`src/rtl/pipe_stage_chain_if.sv`:
```
// pipe_stage_chain_if: payload in, forwarding taps, retire port and counters of the stage chain
interface pipe_stage_chain_if #(
    parameter int WIDTH = 32,
    parameter int DEPTH = 4,
    parameter int CNT_W = 16
);
    logic                   in_valid;
    logic [WIDTH-1:0]       in_data;
    logic                   in_ready;
    logic                   stall;
    logic [DEPTH-1:0]       flush;
    logic [DEPTH-1:0]       tap_valid;
    logic [DEPTH*WIDTH-1:0] tap_data;
    logic                   out_valid;
    logic [WIDTH-1:0]       out_data;
    logic [CNT_W-1:0]       retire_count;
    logic [CNT_W-1:0]       stall_count;

    modport master (
        output in_valid, in_data, stall, flush,
        input  in_ready, tap_valid, tap_data, out_valid, out_data, retire_count, stall_count
    );

    modport slave (
        input  in_valid, in_data, stall, flush,
        output in_ready, tap_valid, tap_data, out_valid, out_data, retire_count, stall_count
    );
endinterface

```
`src/rtl/pipe_stage_chain.sv`:
```
// pipe_stage_chain: valid+payload register chain with load-use stall, per-stage flush and perf counters
module pipe_stage_chain #(
    parameter int WIDTH = 32,
    parameter int DEPTH = 4,
    parameter int HOLD  = 2,
    parameter int CNT_W = 16
) (
    input logic               clk,
    input logic               reset,
    pipe_stage_chain_if.slave bus
);
    generate
        if (DEPTH < 2 || HOLD < 1 || HOLD > DEPTH - 1) begin : g_bad_params
            $error("pipe_stage_chain: requires DEPTH >= 2 and 1 <= HOLD <= DEPTH-1");
        end
    endgenerate

    logic [DEPTH-1:0] v;
    logic [DEPTH-1:0] pv;
    logic [DEPTH-1:0] nv;
    logic [WIDTH-1:0] d  [DEPTH];
    logic [WIDTH-1:0] pd [DEPTH];
    logic [WIDTH-1:0] nd [DEPTH];
    logic [CNT_W-1:0] retire_count;
    logic [CNT_W-1:0] stall_count;

    assign pv = {v[DEPTH-2:0], bus.in_valid};

    // Next stage contents: hold below HOLD on stall, bubble at HOLD, flush wins, bubbles carry zero
    always_comb begin
        pd[0] = bus.in_data;
        for (int i = 1; i < DEPTH; i++) pd[i] = d[i-1];
        for (int i = 0; i < DEPTH; i++) begin
            nv[i] = ~bus.flush[i] & ((bus.stall && i < HOLD) ? v[i] : (bus.stall && i == HOLD) ? 1'b0 : pv[i]);
            nd[i] = nv[i] ? ((bus.stall && i < HOLD) ? d[i] : pd[i]) : '0;
        end
    end

    // Stage registers; reset discards everything in flight
    always_ff @(posedge clk) begin
        if (!reset) begin
            v <= '0;
            for (int i = 0; i < DEPTH; i++) d[i] <= '0;
        end else begin
            v <= nv;
            for (int i = 0; i < DEPTH; i++) d[i] <= nd[i];
        end
    end

    // Retire counter wraps; stall counter saturates at all-ones
    always_ff @(posedge clk) begin
        if (!reset) begin
            retire_count <= '0;
            stall_count  <= '0;
        end else begin
            retire_count <= retire_count + CNT_W'(v[DEPTH-1]);
            stall_count  <= (bus.stall && stall_count != '1) ? stall_count + 1'b1 : stall_count;
        end
    end

    for (genvar g = 0; g < DEPTH; g++) begin : g_tap
        assign bus.tap_data[g*WIDTH +: WIDTH] = d[g];
    end

    assign bus.tap_valid    = v;
    assign bus.out_valid    = v[DEPTH-1];
    assign bus.out_data     = d[DEPTH-1];
    assign bus.in_ready     = ~bus.stall;
    assign bus.retire_count = retire_count;
    assign bus.stall_count  = stall_count;
endmodule

```
`src/flat_wrapper.sv`:
```
// flat-port wrapper written by rule: the top's interface ports become plain ports
module pipe_stage_chain_flat 
#(
    parameter int WIDTH = 32,
    parameter int DEPTH = 4,
    parameter int HOLD  = 2,
    parameter int CNT_W = 16
)
  (clk, reset, bus_in_valid, bus_in_data, bus_stall, bus_flush, bus_in_ready, bus_tap_valid, bus_tap_data, bus_out_valid, bus_out_data, bus_retire_count, bus_stall_count);
  pipe_stage_chain_if #(.WIDTH(WIDTH), .DEPTH(DEPTH), .CNT_W(CNT_W)) bus_i ();
  input logic clk;
  input logic reset;
  input wire logic [$bits(bus_i.in_valid)-1:0] bus_in_valid;
  input wire logic [$bits(bus_i.in_data)-1:0] bus_in_data;
  input wire logic [$bits(bus_i.stall)-1:0] bus_stall;
  input wire logic [$bits(bus_i.flush)-1:0] bus_flush;
  output wire logic [$bits(bus_i.in_ready)-1:0] bus_in_ready;
  output wire logic [$bits(bus_i.tap_valid)-1:0] bus_tap_valid;
  output wire logic [$bits(bus_i.tap_data)-1:0] bus_tap_data;
  output wire logic [$bits(bus_i.out_valid)-1:0] bus_out_valid;
  output wire logic [$bits(bus_i.out_data)-1:0] bus_out_data;
  output wire logic [$bits(bus_i.retire_count)-1:0] bus_retire_count;
  output wire logic [$bits(bus_i.stall_count)-1:0] bus_stall_count;
  assign bus_i.in_valid = bus_in_valid;
  assign bus_i.in_data = bus_in_data;
  assign bus_i.stall = bus_stall;
  assign bus_i.flush = bus_flush;
  assign bus_in_ready = bus_i.in_ready;
  assign bus_tap_valid = bus_i.tap_valid;
  assign bus_tap_data = bus_i.tap_data;
  assign bus_out_valid = bus_i.out_valid;
  assign bus_out_data = bus_i.out_data;
  assign bus_retire_count = bus_i.retire_count;
  assign bus_stall_count = bus_i.stall_count;
  pipe_stage_chain #(.WIDTH(WIDTH), .DEPTH(DEPTH), .HOLD(HOLD), .CNT_W(CNT_W)) u_core (.clk(clk), .reset(reset), .bus(bus_i));
endmodule
```
`config.mk`:
```
export PLATFORM = asap7
export DESIGN_NAME = pipe_stage_chain_flat
export DESIGN_NICKNAME = d
export VERILOG_FILES = /design/src/rtl/pipe_stage_chain_if.sv /design/src/rtl/pipe_stage_chain.sv /design/src/flat_wrapper.sv
export SDC_FILE = /design/constraint.sdc
export NUM_CORES = 1
export LEC_CHECK = 0
export BUFFER_PORTS_ARGS = -buffer_cell BUFx2_ASAP7_75t_R
export CORE_MARGIN = 3
export CORE_UTILIZATION = 38
export CORNER = BC
export CTS_CLUSTER_DIAMETER = 50
export DETAILED_ROUTE_END_ITERATION = 12
export GPL_TIMING_DRIVEN = 0
export HOLD_SLACK_MARGIN = 10.0
export PLACE_DENSITY_LB_ADDON = 0.1
export SLEW_MARGIN = 15
export SYNTH_ARGS = -nofsm -noshare
export SYNTH_HDL_FRONTEND = slang
export SYNTH_SLANG_ARGS = --single-unit
```
`constraint.sdc`:
```
# times in ps, capacitances in fF
create_clock -name clk -period 220 [get_ports clk]
set_input_delay 11 -clock clk [delete_from_list [all_inputs] [get_ports clk]]
set_output_delay 11 -clock clk [all_outputs]
set_load 1 [all_outputs]
```
==> impl_metrics.yaml, run 1 <==
setup_path:
  cp_top_family: "simple AND/OR/NAND/NOR gates"
  path_class: "reg2reg"
  cp_common_cell: "OR5x1"
  arrival_ps: 240
  crit_buf_inv: 1
  critPathMaxStageDelay_ps: 47
  crit_path_max_fanout: 6
  r2r_setup_slack_ps: 30
  cp-end-kind: "register"
  critPathRequiredTime_ps: 270
  crit_chain: "OR5x1, BUFx3, OR5x1, OR3x1, AOI21x1"
  startpoint_type: "register"
  cpMaxStageDelayCell: "DFFHQNx1"
logic_synthesis:
  synth_top_cell_area_share_pct: 51.7
  synthCells: 731
  syn_nets: 771
  synth-seq-cells: 164
  syn-mean-instance-area_um2: 0.127
  seq_area_frac_synth_pct: 51.7
  syn-cell-area_um2: 92.5
  async_reset_ff_share_pct: 0
  synth_area_leaders: "DFFHQNx1 52%, OA211x2 8.7%, INVx1 8.1%"
  ys_types: 25
  yosysWarnings: 1
  synth_top_area_cell: "DFFHQNx1"
  ys.flop_type: "DFFHQNx1"
place:
  dp_slack_ps: 28.6
  port_buffers: 235
  dp_hpwl_um: 2140
  routabilityCongestion: 0.512
clocking:
  cts_tree: "done"
  cts_setup_buffers: 0
  numCtsBuffers: 17
  clock_latency_ps: 64
  root_buffer: "BUFx4"
  clkTransAtPathRegs_ps: 15
  h-tree-depth: 4
  cts_buffer_depth: 2
  numClockSinks: 164
die:
  die_w_um: 21.6
  io_pins: 238
  rows: 56
  die-area_um2: 467
  core_area_um2: 235
  start_util_pct: 39.4
  fp.dieH_um: 21.6
global_route:
  track_usage_pct: 6.72
  grt_pass1_vias: 6581
  grt_pass1_wl_um: 3810
  overflow: 0
  grt_max_degree: 19
timing:
  slew_violations: 0
  fin_skew_ps: 4.87
  timing.final.ws_setup_ps: 30.3
  finalCritPeriodShare_pct: 86.2
  setup_viol: 0
  worstMarginPinSlew_ps: 47.9
  rsz0062_at_grt: "false"
  post-route-min-period_ps: 190
  hold-worst-slack_ps: 16.0
  fmax_ghz: 5.27
  relSlewSlack_pct: 85.0
  hold_viol: 0
  fin_setup_tns_ps: 0
power_and_ir_drop:
  internal-power_mw: 1.79
  power_mw: 2.40
  pwr-share-clk_pct: 47.0
  max-vdd-ir-drop_mv: 6.02
  p_per_area_mw_per_mm2: 18700
  switching_power_mw: 0.606
  p_sw_share_pct: 25.3
  combPwrFrac_pct: 5.8
  leakage_nw: 84.3
  seqPwrFrac_pct: 47.3
drt:
  first_pass_iters: 4
  wl_per_cell_um: 2.18
  drt-initial-drc-count: 153
  totalWireLength_um: 2670
  wl_m3_um: 1190
  dr_wl_m4_um: 369
  drt-vias-per-instance: 5.73
  drc: 0
  drt-m2-wl_um: 903
  vias: 7014
  drtAntennaViolNets: 0
outcome:
  status: "complete, no violations"
job:
  cap_violations: 0
cells_and_area:
  multi_input_area_um2: 31.8
  areaGrowthSynthToFinish_pct: 38.7
  nNetsFinal: 1140
  mostFrequentLayoutCells: "419 x BUFx2, 171 x INVx1, 164 x DFFHQNx1"
  fin_util_pct: 54.6
  area.sequential_um2: 47.8
  antenna_cells: 0
  n_fill_cell: 1324
  mostFrequentLayoutCell: "BUFx2"
  drive_above_1_share_pct: 52.2
min_path:
  min_path_type: "in2reg"
==> cells in the mapped netlist (2+ instances only) <==
cell type / number
AND2x2: 13
AND3x1: 21
AND5x1: 3
AO21x1: 18
AOI211x1: 2
AOI21x1: 2
BUFx2: 69
BUFx3: 3
DFFHQNx1: 164
INVx1: 171
NAND2x1: 41
NOR2x1: 71
NOR3x1: 3
OA211x2: 69
OA21x2: 2
OAI21x1: 5
OR2x2: 37
OR3x1: 16
OR4x1: 10
OR5x1: 4
XNOR2x2: 3
==> power by group through the flow <==
stage / clock [mW] / combinational (mW) / sequential [mW]
after floorplan: 0 / 0.0626 / 1.17
after global placement: 0 / 0.0952 / 1.17
after detailed placement: 0 / 0.0952 / 1.17
after CTS: 1.14 / 0.139 / 1.13
after global routing: 1.17 / 0.146 / 1.13
final: 1.13 / 0.138 / 1.13
==> layer usage <==
metal,GRT usage (%),share of wire (%)
M7,0,0
M3,13.0,45
M6,0,0
M2,12.4,34
M5,3.02,7.7
M4,4.68,14
==> cell type report <==
type	count	area share, %
clock buffer	19	3.15
buffer	73	4.24
timing repair buffer	350	19.9
inverter	171	5.83
clock inverter	13	2.31
multi-input combinational	323	24.8
tap	112	2.55
sequential	164	37.3
==> logic make-up after synthesis <==
family,after synthesis,share of synthesized area (%)
buf+inv,244,14.0
flops,164,51.7
xor+xnor,4,0.693
compound gates,100,12.4
simple gates,219,21.3
==> tightest hold or removal path, stage by stage <==
cell and delay, ps:
BUFx2 10, BUFx2 12, BUFx2 11, OR3x1 10
BUFx2 11, BUFx2 17, NOR2x1 8
==> state kept, by name (all words and copies together), names as in the netlist <==
signal,count
u_core.bus.tap_valid,4
u_core.bus.retire_count,16
u_core.bus.stall_count,16
u_core.d,128
==> final timing paths <==
check                                                             from                                       to  cells past startpoint
worst max-delay path            u_core.bus.stall_count[7]$_SDFFE_PN0P_  u_core.bus.stall_count[15]$_SDFFE_PN0P_                      5
worst min-delay path                                      bus_flush[3]               u_core.d[3][31]$_SDFF_PN0_                      7
worst max register to register  u_core.bus.stall_count[7]$_SDFFE_PN0P_  u_core.bus.stall_count[15]$_SDFFE_PN0P_                      5
worst min register to register               u_core.d[2][0]$_SDFF_PN0_                u_core.d[3][0]$_SDFF_PN0_                      1
==> timing repair <==
item / 4_1_cts / 5_1_grt
hold buffers: 115 / 0
hold endpoints to repair: 113 / 0
gates resized for setup: 0 / 0
==> metrics by stage <==
step                cell area, um2  std cells
floorplan                     92.5        731
global placement               113       1078
detailed placement             113       1078
CTS                            128       1225
global route                   128       1225
finish                         128       1225
(Power assumes the default switching activity.)
==> run 2, diff against run 1 <==
--- a/config.mk
+++ b/config.mk
@@ -5,16 +5,18 @@
 export SDC_FILE = /design/constraint.sdc
 export NUM_CORES = 1
 export LEC_CHECK = 0
+export ABC_AREA = 1
 export BUFFER_PORTS_ARGS = -buffer_cell BUFx2_ASAP7_75t_R
 export CORE_MARGIN = 3
 export CORE_UTILIZATION = 38
 export CORNER = BC
+export CTS_BUF_LIST = BUFx2_ASAP7_75t_R
 export CTS_CLUSTER_DIAMETER = 50
 export DETAILED_ROUTE_END_ITERATION = 12
 export GPL_TIMING_DRIVEN = 0
 export HOLD_SLACK_MARGIN = 10.0
 export PLACE_DENSITY_LB_ADDON = 0.1
-export SLEW_MARGIN = 15
+export SLEW_MARGIN = 40
 export SYNTH_ARGS = -nofsm -noshare
 export SYNTH_HDL_FRONTEND = slang
 export SYNTH_SLANG_ARGS = --single-unit
==> run 2 against run 1 <==
Net effect:
- first-iteration DRC count down 16%
- sequential power barely moved
- critical path depth grew 2
- clock skew grew 2.3 ps
- largest cell class unchanged
==> impl_metrics.yaml, run 2 <==
logic_synthesis:
  ys_types: 25
  synth_top_cell_area_share_pct: 47.6
  seq_area_frac_synth_pct: 47.6
  syn-cell-area_um2: 100
  ys.flop_type: "DFFHQNx1"
  synth-compound-area-share_pct: 10.4
  synth_simple_gate_area_share_pct: 28.7
  async_reset_ff_share_pct: 0
  syn-mean-instance-area_um2: 0.121
  synthCells: 832
  syn_nets: 872
  yosysMostFrequentCell: "INVx1"
  synth_top_area_cell: "DFFHQNx1"
  synth_common_cells: "172 x INVx1, 164 x DFFHQNx1, 143 x AND2x2"
  synth_xor_area_share_pct: 0.319
  synth_fa_ha_area_share_pct: 0
  synth_area_leaders: "DFFHQNx1 48%, AND2x2 12%, NOR2x1 8.3%"
  synth-seq-cells: 164
  yosysWarnings: 1
  synth_comb_area_leader: "simple AND/OR/NAND/NOR gates"
cells_and_area:
  area.sequential_um2: 47.8
  largest-register: "u_core.d"
  mostFrequentLayoutCell: "BUFx2"
  drive_above_1_share_pct: 52.8
  areaGrowthSynthToFinish_pct: 34.7
  reg.largest.list: "u_core.d (128), u_core.bus.retire_count (16), u_core.bus.stall_count (16)"
  multi_input_area_um2: 39.6
  nNetsFinal: 1270
  n_fill_cell: 1492
  antenna_cells: 0
  mostFrequentLayoutCells: "455 x BUFx2, 172 x INVx1, 164 x DFFHQNx1"
  largest_reg_flops: 128
global_route:
  grt_max_degree: 17
  grt_pass1_vias: 7056
  grt_pass1_wl_um: 3920
  track_usage_pct: 6.36
  overflow: 0
timing:
  hold_viol: 0
  worstMarginPinSlew_ps: 64.8
  timing.final.ws_setup_ps: 33.6
  fin_setup_tns_ps: 0
  rsz0062_at_grt: "false"
  relSlewSlack_pct: 79.7
  finalCritPeriodShare_pct: 84.7
  fmax_ghz: 5.36
  post-route-min-period_ps: 186
  setup_viol: 0
  slew_violations: 0
  fin_skew_ps: 7.20
drt:
  drc: 0
  wl_m3_um: 1200
  first_pass_iters: 2
  drtAntennaViolNets: 0
  drt-initial-drc-count: 129
  totalWireLength_um: 2640
  wl_per_cell_um: 1.94
  drt-m2-wl_um: 855
  vias: 7188
  drt-vias-per-instance: 5.29
  dr_wl_m4_um: 356
clocking:
  clkTransAtPathRegs_ps: 36
  numClockSinks: 164
  h-tree-depth: 4
  root_buffer: "BUFx2"
  cts_tree: "done"
  clock_latency_ps: 63
  cts_buffer_depth: 2
  cts_resized: 0
  numCtsBuffers: 17
power_and_ir_drop:
  max-vdd-ir-drop_mv: 4.62
  power_mw: 1.92
  leakage_nw: 86.2
  p_per_area_mw_per_mm2: 14200
outcome:
  status: "complete, no violations"
place:
  port_buffers: 235
  dp_slack_ps: 33.9
  routabilityCongestion: 0.520
  dp_hpwl_um: 2190
setup_path:
  arrival_ps: 239
  startpoint_type: "register"
  crit_path_max_fanout: 8
  critPathRequiredTime_ps: 272
  path_class: "reg2reg"
  cp-end-kind: "register"
die:
  fp.dieH_um: 22.3
  rows: 59
  start_util_pct: 38.9
  die_w_um: 22.3
  core_area_um2: 258
  io_pins: 238
  die-area_um2: 495
job:
  cap_violations: 0
min_path:
  min_path_type: "in2reg"
[run 2: area by class of cell]
cell class	count	share of cell area (%)
Sequential cell	164	35.4
Multi-Input combinational cell	422	29.3
Timing Repair Buffer	379	20.4
Inverter	182	6.06
Buffer	64	3.51
Tap cell	118	2.54
Clock inverter	13	1.83
Clock buffer	18	0.970
[run 2: worst paths after layout]
kind	start	to	slack, ps	cells after the start
setup / recovery	u_core.bus.tap_valid[3]$_SDFF_PN0_	u_core.bus.retire_count[7]$_SDFF_PN0_	34	7
hold / removal	bus_flush[2]	u_core.d[2][31]$_SDFF_PN0_	13	6
setup reg to reg	u_core.bus.tap_valid[3]$_SDFF_PN0_	u_core.bus.retire_count[7]$_SDFF_PN0_	34	7
hold reg to reg	u_core.d[2][28]$_SDFF_PN0_	u_core.d[3][28]$_SDFF_PN0_	38	2
[run 2: routing by layer]
metal	track usage, %	share of wire, %	up-vias
M1	-	-	3193
M2	10.6	32	3527
M3	12.7	46	308
M4	4.80	14	158
M5	3.17	8.3	2
M6	0	0	0
M7	0	0	-
[run 2: worst max-delay path: stages (launching register included)]
cell      delay (ps)
DFFHQNx1          51
NOR2x2            16
NAND2x2           15
NOR2x2            15
NAND2x2           30
INVx4             14
NAND2x2           11
AND3x2            21
[run 2: timing repair]
item / 4_1_cts / 5_1_grt
endpoints found under the hold margin: 78 / 2
hold buffers: 142 / 2
setup buffers: 0 / 0
[run 2: logic make-up (layout without fill, tap and decap cells)]
family                    count (synthesis)  in the layout
xor gates and xnor gates                  2              2
AOI/OAI and AO/OA                       108            108
and+or+nand+nor                         312            312
DFF                                     164            164
buffers and inverters                   246            656
[run 2: power by group]
| group | switching [mW] | leakage [nW] | internal [mW] |
|---|---|---|---|
| combinational | 0.0685 | 57.2 | 0.0841 |
| sequential | 0.00668 | 27.0 | 1.13 |
| clock | 0.461 | 1.95 | 0.170 |
[run 2: per-stage QoR]
stage               instance area [um2]  hold WS [ps]  utilization (%)  std cells
floorplan                           100          25.7                -        832
global placement                    121          37.4             46.9       1185
detailed placement                  121          37.6             46.9       1185
CTS                                 135          11.9             52.4       1358
global route                        135          10.1             52.4       1360
finish                              135          13.0             52.4       1360
